File: src/rtl/idex_pipe_stage.sv
`default_nettype none
// ============================================================================
// Module   : idex_pipe_stage
// Brief    : ID/EX pipeline stage carrying a packed control vector, three
//            register specifiers and NUM_DATA data words from decode to
//            execute. Valid/ready handshake with a 2-entry skid buffer so
//            that ready is a registered signal, plus synchronous flush for
//            branch/jump squash. Synchronous active-low reset.
// Options  : define PIPE_STATS_EN to add saturating stall/bubble counters
//            (stall_cnt, bubble_cnt ports and parameter CNT_W).
// Revision : 1.0 - initial release
// ============================================================================
module idex_pipe_stage #(
  parameter int CTRL_W   = 12,
  parameter int REG_W    = 5,
  parameter int DATA_W   = 32,
  parameter int NUM_DATA = 4
`ifdef PIPE_STATS_EN
  ,
  parameter int CNT_W    = 16
`endif
) (
  input  logic                       clk,
  input  logic                       rst,
  input  logic                       flush,
  input  logic                       in_valid,
  output logic                       in_ready,
  input  logic [CTRL_W-1:0]          in_ctrl,
  input  logic [REG_W-1:0]           in_rs,
  input  logic [REG_W-1:0]           in_rt,
  input  logic [REG_W-1:0]           in_rd,
  input  logic [NUM_DATA*DATA_W-1:0] in_data,
  output logic                       out_valid,
  input  logic                       out_ready,
  output logic [CTRL_W-1:0]          out_ctrl,
  output logic [REG_W-1:0]           out_rs,
  output logic [REG_W-1:0]           out_rt,
  output logic [REG_W-1:0]           out_rd,
  output logic [NUM_DATA*DATA_W-1:0] out_data
`ifdef PIPE_STATS_EN
  ,
  output logic [CNT_W-1:0]           stall_cnt,
  output logic [CNT_W-1:0]           bubble_cnt
`endif
);

  // State encodes both valid bits: main valid in FULL/SKID, skid valid in SKID.
  localparam logic [1:0] c_st_empty = 2'd0;
  localparam logic [1:0] c_st_full  = 2'd1;
  localparam logic [1:0] c_st_skid  = 2'd2;

  logic [1:0]                 state_q, state_d;
  logic                       ready_q;

  logic [CTRL_W-1:0]          main_ctrl_q, skid_ctrl_q;
  logic [REG_W-1:0]           main_rs_q, main_rt_q, main_rd_q;
  logic [REG_W-1:0]           skid_rs_q, skid_rt_q, skid_rd_q;
  logic [NUM_DATA*DATA_W-1:0] main_data_q, skid_data_q;

  logic                       w_accept;
  logic                       w_drain;
  logic                       w_main_valid;
  logic                       w_load_main_in;
  logic                       w_load_main_skid;
  logic                       w_load_skid;

  assign w_main_valid = (state_q != c_st_empty);
  assign w_accept     = in_valid & ready_q;
  assign w_drain      = w_main_valid & out_ready;
  assign in_ready     = ready_q;

  // State register.
  always_ff @(posedge clk) begin
    if (!rst) state_q <= c_st_empty;
    else      state_q <= state_d;
  end

  // Next-state and entry load selection; flush overrides every transition.
  always_comb begin
    state_d          = state_q;
    w_load_main_in   = 1'b0;
    w_load_main_skid = 1'b0;
    w_load_skid      = 1'b0;
    case (state_q)
      c_st_empty: begin
        if (w_accept) begin
          state_d        = c_st_full;
          w_load_main_in = 1'b1;
        end
      end
      c_st_full: begin
        if (w_drain && w_accept) begin
          w_load_main_in = 1'b1;
        end else if (w_drain) begin
          state_d = c_st_empty;
        end else if (w_accept) begin
          state_d     = c_st_skid;
          w_load_skid = 1'b1;
        end
      end
      c_st_skid: begin
        if (w_drain) begin
          state_d          = c_st_full;
          w_load_main_skid = 1'b1;
        end
      end
      default: state_d = c_st_empty;
    endcase
    if (flush) begin
      state_d          = c_st_empty;
      w_load_main_in   = 1'b0;
      w_load_main_skid = 1'b0;
      w_load_skid      = 1'b0;
    end
  end

  // Outputs: control vector is zeroed for bubbles, other fields just held.
  always_comb begin
    out_valid = w_main_valid;
    out_ctrl  = w_main_valid ? main_ctrl_q : '0;
    out_rs    = main_rs_q;
    out_rt    = main_rt_q;
    out_rd    = main_rd_q;
    out_data  = main_data_q;
  end

  // Ready is registered from the next skid occupancy, held low in reset.
  always_ff @(posedge clk) begin
    if (!rst) ready_q <= 1'b0;
    else      ready_q <= (state_d != c_st_skid);
  end

  // Main entry: loads from the input or from the skid entry.
  always_ff @(posedge clk) begin
    if (!rst) begin
      main_ctrl_q <= '0;
      main_rs_q   <= '0;
      main_rt_q   <= '0;
      main_rd_q   <= '0;
      main_data_q <= '0;
    end else if (w_load_main_in) begin
      main_ctrl_q <= in_ctrl;
      main_rs_q   <= in_rs;
      main_rt_q   <= in_rt;
      main_rd_q   <= in_rd;
      main_data_q <= in_data;
    end else if (w_load_main_skid) begin
      main_ctrl_q <= skid_ctrl_q;
      main_rs_q   <= skid_rs_q;
      main_rt_q   <= skid_rt_q;
      main_rd_q   <= skid_rd_q;
      main_data_q <= skid_data_q;
    end
  end

  // Skid entry: captures the input accepted while the main entry is stalled.
  always_ff @(posedge clk) begin
    if (!rst) begin
      skid_ctrl_q <= '0;
      skid_rs_q   <= '0;
      skid_rt_q   <= '0;
      skid_rd_q   <= '0;
      skid_data_q <= '0;
    end else if (w_load_skid) begin
      skid_ctrl_q <= in_ctrl;
      skid_rs_q   <= in_rs;
      skid_rt_q   <= in_rt;
      skid_rd_q   <= in_rd;
      skid_data_q <= in_data;
    end
  end

`ifdef PIPE_STATS_EN
  logic [CNT_W-1:0] stall_q;
  logic [CNT_W-1:0] bubble_q;

  assign stall_cnt  = stall_q;
  assign bubble_cnt = bubble_q;

  // Saturating counters of stalled and empty output cycles.
  always_ff @(posedge clk) begin
    if (!rst) begin
      stall_q  <= '0;
      bubble_q <= '0;
    end else begin
      if (w_main_valid && !out_ready && (stall_q != {CNT_W{1'b1}}))
        stall_q <= stall_q + 1'b1;
      if (!w_main_valid && (bubble_q != {CNT_W{1'b1}}))
        bubble_q <= bubble_q + 1'b1;
    end
  end
`endif

endmodule
`default_nettype wire

File: config.mk
export PLATFORM = ihp-sg13g2
export DESIGN_NAME = idex_pipe_stage
export DESIGN_NICKNAME = d
export VERILOG_FILES = /design/src/rtl/idex_pipe_stage.sv
export SDC_FILE = /design/constraint.sdc
export NUM_CORES = 1
export LEC_CHECK = 0
export ABC_AREA = 1
export BUFFER_PORTS_ARGS = -buffer_cell sg13g2_buf_2
export CAP_MARGIN = 10
export CORE_MARGIN = 20
export CORE_UTILIZATION = 35
export DETAILED_ROUTE_END_ITERATION = 10
export GPL_ROUTABILITY_DRIVEN = 0
export REMOVE_ABC_BUFFERS = 1
export SKIP_CTS_REPAIR_TIMING = 1
export SLEW_MARGIN = 30
export SYNTH_ARGS = -nofsm -noshare
export SYNTH_HDL_FRONTEND = slang
export SYNTH_SLANG_ARGS = --single-unit
File: constraint.sdc
create_clock -name clk -period 1.5 [get_ports clk]
set_input_delay 0.3 -clock clk [delete_from_list [all_inputs] [get_ports clk]]
set_output_delay 0.3 -clock clk [all_outputs]
set_load 0.02 [all_outputs]
==> results of run 1 <==
-- Yosys cell counts, drive strengths merged --
master	count	area share, %
and2	1	0.031
nor2	10	0.28
dfrbpq	313	53
o21ai	156	4.9
buf	157	6.9
nand3	309	9.7
a21oi	309	9.9
nor2b	12	0.38
nand2	316	8.7
nor3	3	0.12
tiehi	1	0.025
inv	318	6.0
-- path summary, 6_finish.rpt --
path,cells after the start,end,slack (ns),from
worst max-delay path,11,out_data[119]$_SDFFE_PN0P_,0.14,state_q[1]$_SDFF_PN0_
worst min-delay path,3,skid_data_q[86]$_SDFFE_PN0P_,0.24,in_data[86]
worst max register to register,11,out_data[119]$_SDFFE_PN0P_,0.14,state_q[1]$_SDFF_PN0_
worst min register to register,2,skid_data_q[104]$_SDFFE_PN0P_,0.29,skid_data_q[104]$_SDFFE_PN0P_
-- final cells by class --
class	count	area share [%]
Timing Repair Buffer	605	15.7
Inverter	318	4.66
Clock buffer	50	6.08
Multi-Input combinational cell	1116	26.4
Sequential cell	313	41.1
Tie cell	313	6.09
Clock inverter	1	0.0146
-- through the flow --
step	utilization (%)	hold slack [ns]	TNS, ns	total power [mW]	instances
finish	45.8	0.241	0	19.9	2716
global route	45.8	0.194	0	20.5	2716
CTS	45.8	0.188	0	20.0	2716
detailed placement	43.1	0.283	-0.753	12.6	2665
global placement	43.0	0.279	-0.0284	12.6	2663
floorplan	-	0.268	-1980.42	12.1	2060
-- cells by family (layout without fill, tap and decap cells) --
group                  Yosys count  in the layout
AOI/OAI and AO/OA              465            465
buffers and inverters          475            974
DFF                            313            313
other                            1            313
and+or+nand+nor                651            651
-- power by group through the flow --
stage,clock [mW],combinational [mW],sequential (mW)
2_1_floorplan,0,0.529,11.5
3_3_place_gp,0,1.07,11.5
3_5_place_dp,0,1.09,11.5
4_1_cts,7.50,1.10,11.4
5_1_grt,7.83,1.23,11.4
6_report,7.40,1.11,11.4
-- per-layer routing --
layer,global-route usage [%],routed length [um]
Metal3,13.5,31300
Metal5,0,0
Metal4,0.0874,1240
Metal2,19.9,36000
-- flip-flops by register name, summed over array words and instances (netlist names), 12 cells and up --
| name | count |
|---|---|
| skid_ctrl_q | 12 |
| out_data | 128 |
| main_ctrl_q | 12 |
| skid_data_q | 128 |
-- worst register-to-register path: cells and delay by family, from the launching register on --
kind          cells  stage delay [ns]
buf+inv           5             0.54
flops             1             0.20
simple gates      6             0.49
==> results.sh, run 1 <==
export IMPL_port_buffers=316
export IMPL_area_growth_pct=29.0
export IMPL_muxShareOfSynthArea_pct=0
export IMPL_intPower_mw=16.7
export IMPL_clk_pin_slew_worst_paths_ns=0.03
export IMPL_skew_ns=0.00546
export IMPL_dp_hpwl_mm=56.3
export IMPL_hp_class="input port to flop"
export IMPL_die_w_um=327
export IMPL_synth_compound_area_share_pct=14.8
export IMPL_worst_path_max_fanout=8
export IMPL_slowest_delay_ns=0.20
export IMPL_power_density_mw_per_mm2=534
export IMPL_rows=75
export IMPL_worstSetupPathType="flop to flop"
export IMPL_globalRouteTotalUtil_pct=8.21
export IMPL_clock_latency_ns=0.27
export IMPL_drv_fanout=0
export IMPL_drc=0
export IMPL_drive_gt1_share_pct=20.8
export IMPL_synthSimpleGateAreaFrac_pct=19.2
export IMPL_yosysWarnings=1
export IMPL_synthXorXnorAreaFrac_pct=0
export IMPL_crit_buf_inv=5
export IMPL_dieArea_sq_mm=0.107
export IMPL_status="finished clean"
export IMPL_setup_viol=0
export IMPL_n_fill_cell=4964
export IMPL_cp_arrival_ns=1.51
export IMPL_ys_types=22
export IMPL_vdd_drop_max_uv=12100
export IMPL_drt_total_wl_mm=68.5
export IMPL_num_nets_final=2876
export IMPL_tap_cells=0
export IMPL_sw_frac_of_total_pct=16.4
export IMPL_syn_area_sq_mm=0.0289
export IMPL_tightest_slew_ns=0.205
export IMPL_clkPwrFrac_pct=37.1
export IMPL_critPathLaunchType="flop"
export IMPL_via_per_inst=5.24
export IMPL_p_leak_nw=2940
export IMPL_post_synth_cell_area_avg_sq_um=15.2
export IMPL_final_cell_mix="366 x buf_2, 317 x inv_1, 313 x dfrbpq_1, 313 x tiehi, 309 x nand3_1"
export IMPL_grt_max_degree=9
export IMPL_grt_ovfl_total=0
export IMPL_power_frac_comb_pct=5.5
export IMPL_cap_violations=0
export IMPL_start_util_pct=35.5
export IMPL_p_seq_share_pct=57.3
export IMPL_hold_viol=0
export IMPL_ant_nets=0
export IMPL_pre_cts_slack_ns=-0.0615
export IMPL_cp_top_family="buffers and inverters"
export IMPL_cp_cell_sequence="nor2_2 > nand3_1 > buf_2 > buf_8 > buf_1 > buf_4 > inv_1 > nand2_1 > nand2_1 > nor2_1 > nor2_1"
export IMPL_ff_latch_area_sq_mm=0.0153
export IMPL_fmax_mhz=736
export IMPL_ys_seq_area_share_pct=53.0
export IMPL_io_pin_count=317
export IMPL_worstSetupEndpointType="flop"
export IMPL_cp_slowest_cell="dfrbpq_1"
export IMPL_cts_made_buffers=49
export IMPL_cts_tree="built"
export IMPL_multi_input_area_sq_mm=0.00983
export IMPL_clockBufferDepth=3
export IMPL_die_h_um=327
export IMPL_power_switching_mw=3.27
export IMPL_cts_sinks=313
export IMPL_period_minus_slack_ns=1.36
export IMPL_layout_setup_ws_ns=0.141
export IMPL_maxSlewHeadroom_pct=91.8
export IMPL_antenna_found_initial=0
export IMPL_drt_first_pass_iters=4
export IMPL_cp_required_ns=1.65
export IMPL_htreeDepth=3
export IMPL_fin_crit_sh_pct=90.6
export IMPL_first_global_vias=14770
export IMPL_first_iter_violations=543
export IMPL_avgRoutedWirePerCell_um=25.2
export IMPL_grt_pass1_wl_mm=103
export IMPL_antenna_cells_inserted=0
export IMPL_stdcell_area_sq_mm=0.0373
export IMPL_synth_comb_area_leader="simple AND/OR/NAND/NOR gates"
export IMPL_rsz0062_at_grt="false"
export IMPL_ys_seq_elements=313
export IMPL_vias=14219
export IMPL_clockRootBuffer="buf_16"
export IMPL_slew_viol_final=0
export IMPL_netlist_instances=1905
export IMPL_placed_cell_area_sq_mm=0.0350
export IMPL_layout_commonest_cell="buf_2"
export IMPL_core_area_sq_mm=0.0814
Power figures use the tool's default switching activity.
==> run 2: changes to the inputs <==
- CORE_ASPECT_RATIO: default -> 1.75
==> results.sh, run 2 (synthesis results as in run 1) <==
export IMPL_drv_fanout=0
export IMPL_cp_top_family="buffers and inverters"
export IMPL_globalRouteTotalUtil_pct=7.99
export IMPL_crit_buf_inv=4
export IMPL_maxSlewHeadroom_pct=90.7
export IMPL_clockRootBuffer="buf_16"
export IMPL_num_nets_final=2876
export IMPL_area_growth_pct=28.5
export IMPL_dp_hpwl_mm=54.7
export IMPL_grt_max_degree=9
export IMPL_total_power_mw=19.9
export IMPL_drt_total_wl_mm=66.1
export IMPL_grt_pass1_wl_mm=101
export IMPL_drive_gt1_share_pct=20.2
export IMPL_cp_cell_sequence="nor2_2 > nand3_1 > buf_1 > buf_4 > buf_2 > buf_1 > nand2_1 > nand3_1 > a21oi_1"
export IMPL_post_route_util_pct=45.8
export IMPL_tap_cells=0
export IMPL_skew_ns=0.00621
export IMPL_hold_ws_ns=0.243
export IMPL_first_iter_violations=699
export IMPL_vdd_drop_max_uv=13500
export IMPL_cts_tree="built"
export IMPL_io_pin_count=317
export IMPL_hold_viol=0
export IMPL_slowest_delay_ns=0.19
export IMPL_clk_pin_slew_worst_paths_ns=0.03
export IMPL_setup_viol=0
export IMPL_die_w_um=257
export IMPL_avgRoutedWirePerCell_um=24.3
export IMPL_tns_ns=0
export IMPL_pre_cts_slack_ns=-0.0442
export IMPL_dieArea_sq_mm=0.108
export IMPL_finalNonFillerCells=2716
export IMPL_critPathLaunchType="flop"
export IMPL_power_density_mw_per_mm2=535
export IMPL_period_minus_slack_ns=1.40
export IMPL_layout_setup_ws_ns=0.103
export IMPL_fin_crit_sh_pct=93.1
export IMPL_htreeDepth=3
export IMPL_antenna_cells_inserted=0
export IMPL_final_cell_mix="365 x buf_2, 317 x inv_1, 313 x dfrbpq_1, 313 x tiehi, 309 x nand3_1"
export IMPL_cts_sinks=313
export IMPL_antenna_found_initial=0
export IMPL_slew_viol_final=0
export IMPL_ant_nets=0
export IMPL_clock_latency_ns=0.27
export IMPL_rsz0062_at_grt="false"
export IMPL_worst_path_max_fanout=8
export IMPL_cp_arrival_ns=1.54
export IMPL_hp_class="input port to flop"
export IMPL_fmax_mhz=716
export IMPL_rows=99
export IMPL_cts_made_buffers=49
export IMPL_p_leak_nw=2930
export IMPL_worstSetupPathType="flop to flop"
export IMPL_tightest_slew_ns=0.233
export IMPL_worstSetupEndpointType="flop"
export IMPL_drc=0
export IMPL_status="finished clean"
export IMPL_die_h_um=420
export IMPL_drt_first_pass_iters=4
export IMPL_clockBufferDepth=3
export IMPL_first_global_vias=14662
export IMPL_cap_violations=0
export IMPL_start_util_pct=35.6
export IMPL_port_buffers=316
export IMPL_via_per_inst=5.18
export IMPL_dp_cells=2665
export IMPL_core_area_sq_mm=0.0812
export IMPL_vias=14073
export IMPL_grt_ovfl_total=0
export IMPL_cp_slowest_cell="dfrbpq_1"
export IMPL_placed_cell_area_sq_mm=0.0349
export IMPL_cp_required_ns=1.64
export IMPL_layout_commonest_cell="buf_2"
export IMPL_stdcell_area_sq_mm=0.0372
==> run 2: changes by cell type in the layout (fill, tap and decap cells not counted) <==
| cell | before | now |
|---|---|---|
| buf_16 | 51 | 50 |
| nor2_2 | 3 | 2 |
| buf_2 | 366 | 365 |
| buf_1 | 170 | 185 |
| nor2_1 | 7 | 8 |
| buf_8 | 30 | 28 |
| buf_4 | 38 | 27 |
==> run 2: final timing paths <==
check / end / slack [ns] / startpoint / cells after the start
setup / recovery: out_rd[4]$_SDFFE_PN0P_ / 0.10 / state_q[1]$_SDFF_PN0_ / 9
hold / removal: skid_ctrl_q[11]$_SDFFE_PN0P_ / 0.24 / in_ctrl[11] / 3
hold reg to reg: skid_data_q[34]$_SDFFE_PN0P_ / 0.29 / skid_data_q[34]$_SDFFE_PN0P_ / 2
setup reg to reg: out_rd[4]$_SDFFE_PN0P_ / 0.10 / state_q[1]$_SDFF_PN0_ / 9
==> run 2: layer usage <==
layer   vias to the layer above  GRT usage [%]  routed length (um)
Metal1                     7709              -                   -
Metal2                     6147           20.7               36800
Metal3                      217           12.1               28000
Metal4                        0         0.0277                1270
Metal5                        -              0                   0
==> run 2: cell type report <==
type | count | area (sq um)
Clock inverter | 1 | 5.44
Tie cell | 313 | 2270
Inverter | 318 | 1740
Timing Repair Buffer | 605 | 5710
Multi-Input combinational cell | 1116 | 9830
Fill cell | 4988 | 44000
Clock buffer | 50 | 2270
Sequential cell | 313 | 15300
==> run 2: report_power, final <==
| group | switching (mW) | internal [mW] |
|---|---|---|
| sequential | 0.0229 | 11.4 |
| combinational | 0.686 | 0.393 |
| clock | 2.52 | 4.85 |
| total | 3.23 | 16.6 |
==> run 2: tightest hold or removal path: cells and delay by family <==
family,cells,cell delay (ns)
buffers and inverters,1,0.07
AOI/OAI and AO/OA,2,0.12
==> run 3: changes to the inputs <==
- RECOVER_POWER: default -> 25
==> results.sh, run 3 (synthesis results as in run 1) <==
export IMPL_die_w_um=257
export IMPL_p_seq_share_pct=57.5
export IMPL_area_growth_pct=27.8
export IMPL_first_iter_violations=667
export IMPL_power_switching_mw=3.22
export IMPL_drive_gt1_share_pct=15.9
export IMPL_core_area_sq_mm=0.0812
export IMPL_grt_pass1_wl_mm=101
export IMPL_drt_total_wl_mm=66.0
export IMPL_slowest_delay_ns=0.20
export IMPL_via_per_inst=5.18
export IMPL_grt_ovfl_total=0
export IMPL_vdd_drop_max_uv=13500
export IMPL_ff2ff_path_depth=9
export IMPL_clockRootBuffer="buf_16"
export IMPL_clock_latency_ns=0.27
export IMPL_globalRouteTotalUtil_pct=7.99
export IMPL_vias=14061
export IMPL_total_power_mw=19.9
export IMPL_setup_viol=0
export IMPL_tap_cells=0
export IMPL_worstSetupPathType="flop to flop"
export IMPL_clkPwrFrac_pct=37.1
export IMPL_crit_path_start="state_q[1]$_SDFF_PN0_"
export IMPL_r2r_slack_ns=0.1
export IMPL_num_nets_final=2876
export IMPL_cp_required_ns=1.64
export IMPL_worstSetupEndpointType="flop"
export IMPL_hold_viol=0
export IMPL_period_minus_slack_ns=1.40
export IMPL_endpoint="out_rd[4]$_SDFFE_PN0P_"
export IMPL_first_global_vias=14662
export IMPL_fmax_mhz=712
export IMPL_clk_pin_slew_worst_paths_ns=0.03
export IMPL_intPower_mw=16.6
export IMPL_ant_nets=0
export IMPL_status="finished clean"
export IMPL_avgRoutedWirePerCell_um=24.3
export IMPL_drc=0
export IMPL_r2r_start="state_q[1]$_SDFF_PN0_"
export IMPL_layout_commonest_cell="inv_1"
export IMPL_hp_class="input port to flop"
export IMPL_maxSlewHeadroom_pct=90.5
export IMPL_cts_tree="built"
export IMPL_sw_frac_of_total_pct=16.2
export IMPL_htreeDepth=3
export IMPL_cts_sinks=313
export IMPL_tns_ns=0
export IMPL_cp_cell_sequence="nor2_2 > nand3_1 > buf_1 > buf_4 > buf_2 > buf_1 > nand2_1 > nand3_1 > a21oi_1"
export IMPL_tightest_slew_ns=0.238
export IMPL_cp_arrival_ns=1.54
export IMPL_critPathLaunchType="flop"
export IMPL_slew_viol_final=0
export IMPL_worstReg2RegEnd="out_rd[4]$_SDFFE_PN0P_"
export IMPL_min_from="in_data[82]"
export IMPL_io_pin_count=317
export IMPL_final_cell_mix="317 x inv_1, 313 x dfrbpq_1, 313 x tiehi"
export IMPL_grt_max_degree=9
export IMPL_skew_ns=0.00555
export IMPL_die_h_um=420
export IMPL_antenna_found_initial=0
export IMPL_dieArea_sq_mm=0.108
export IMPL_fin_crit_sh_pct=93.6
export IMPL_p_leak_nw=2930
export IMPL_drt_first_pass_iters=5
export IMPL_hold_ws_ns=0.242
export IMPL_port_buffers=316
export IMPL_clockBufferDepth=3
export IMPL_cp_slowest_cell="nand3_1"
export IMPL_antenna_cells_inserted=0
export IMPL_drv_fanout=0
export IMPL_worst_path_max_fanout=8
export IMPL_rsz0062_at_grt="false"
export IMPL_start_util_pct=35.6
export IMPL_cts_made_buffers=49
export IMPL_power_frac_comb_pct=5.4
export IMPL_rows=99
export IMPL_cap_violations=0
export IMPL_power_density_mw_per_mm2=538
export IMPL_dp_hpwl_mm=54.7
==> run 3: cell count changes in the layout (fill, tap and decap cells not counted) <==
cell / delta
buf_1: +117
buf_2: -117
==> run 3: worst min path at each step <==
stage / slack (ns) / depth (start not counted) / endpoint
6_report: 0.24 / 3 / skid_data_q[82]$_SDFFE_PN0P_
5_1_grt: 0.18 / 3 / skid_data_q[82]$_SDFFE_PN0P_
4_1_cts: 0.19 / 3 / skid_data_q[121]$_SDFFE_PN0P_
3_5_place_dp: 0.28 / 2 / skid_data_q[42]$_SDFFE_PN0P_
3_3_place_gp: 0.28 / 2 / skid_ctrl_q[6]$_SDFFE_PN0P_
2_1_floorplan: 0.27 / 2 / skid_data_q[119]$_SDFFE_PN0P_
==> run 3: final cells by class <==
type	count	area, sq um
tie	313	2270
clock buffer	50	2270
sequential	313	15300
inverter	318	1740
fill	5041	44200
multi-input combinational	1116	9830
clock inverter	1	5.44
timing repair buffer	605	5490
==> run 3: stage by stage <==
| step | worst slack [ns] | utilization, % | cell area [sq um] | instances |
|---|---|---|---|---|
| 2_1_floorplan | -7.33 | - | 29200 | 2060 |
| 5_1_grt | 0.00242 | 45.5 | 36900 | 2716 |
| 3_5_place_dp | -0.0442 | 43.0 | 34900 | 2665 |
| 6_report | 0.0961 | 45.5 | 36900 | 2716 |
| 3_3_place_gp | -0.0213 | 42.9 | 34900 | 2664 |
| 4_1_cts | 0.0672 | 45.8 | 37200 | 2716 |
==> run 3: critical path: cells and delay by family (launching register included) <==
kind,cells,cell delay (ns)
compound gates,1,0.08
buf+inv,4,0.55
flops,1,0.19
simple gates,4,0.46
==> run 3: power by group through the flow <==
| stage | clock [mW] | sequential (mW) | combinational [mW] |
|---|---|---|---|
| after floorplan | 0 | 11.5 | 0.529 |
| after global placement | 0 | 11.5 | 1.05 |
| after detailed placement | 0 | 11.5 | 1.06 |
| after CTS | 7.48 | 11.4 | 1.07 |
| after global routing | 7.82 | 11.4 | 1.20 |
| final | 7.37 | 11.4 | 1.07 |
==> run 3: routing by layer <==
metal	global-route usage (%)	vias up	wire (um)
Metal5	0	-	0
Metal4	0.0277	0	1280
Metal3	12.1	218	28000
Metal2	20.7	6132	36700
Metal1	-	7711	-
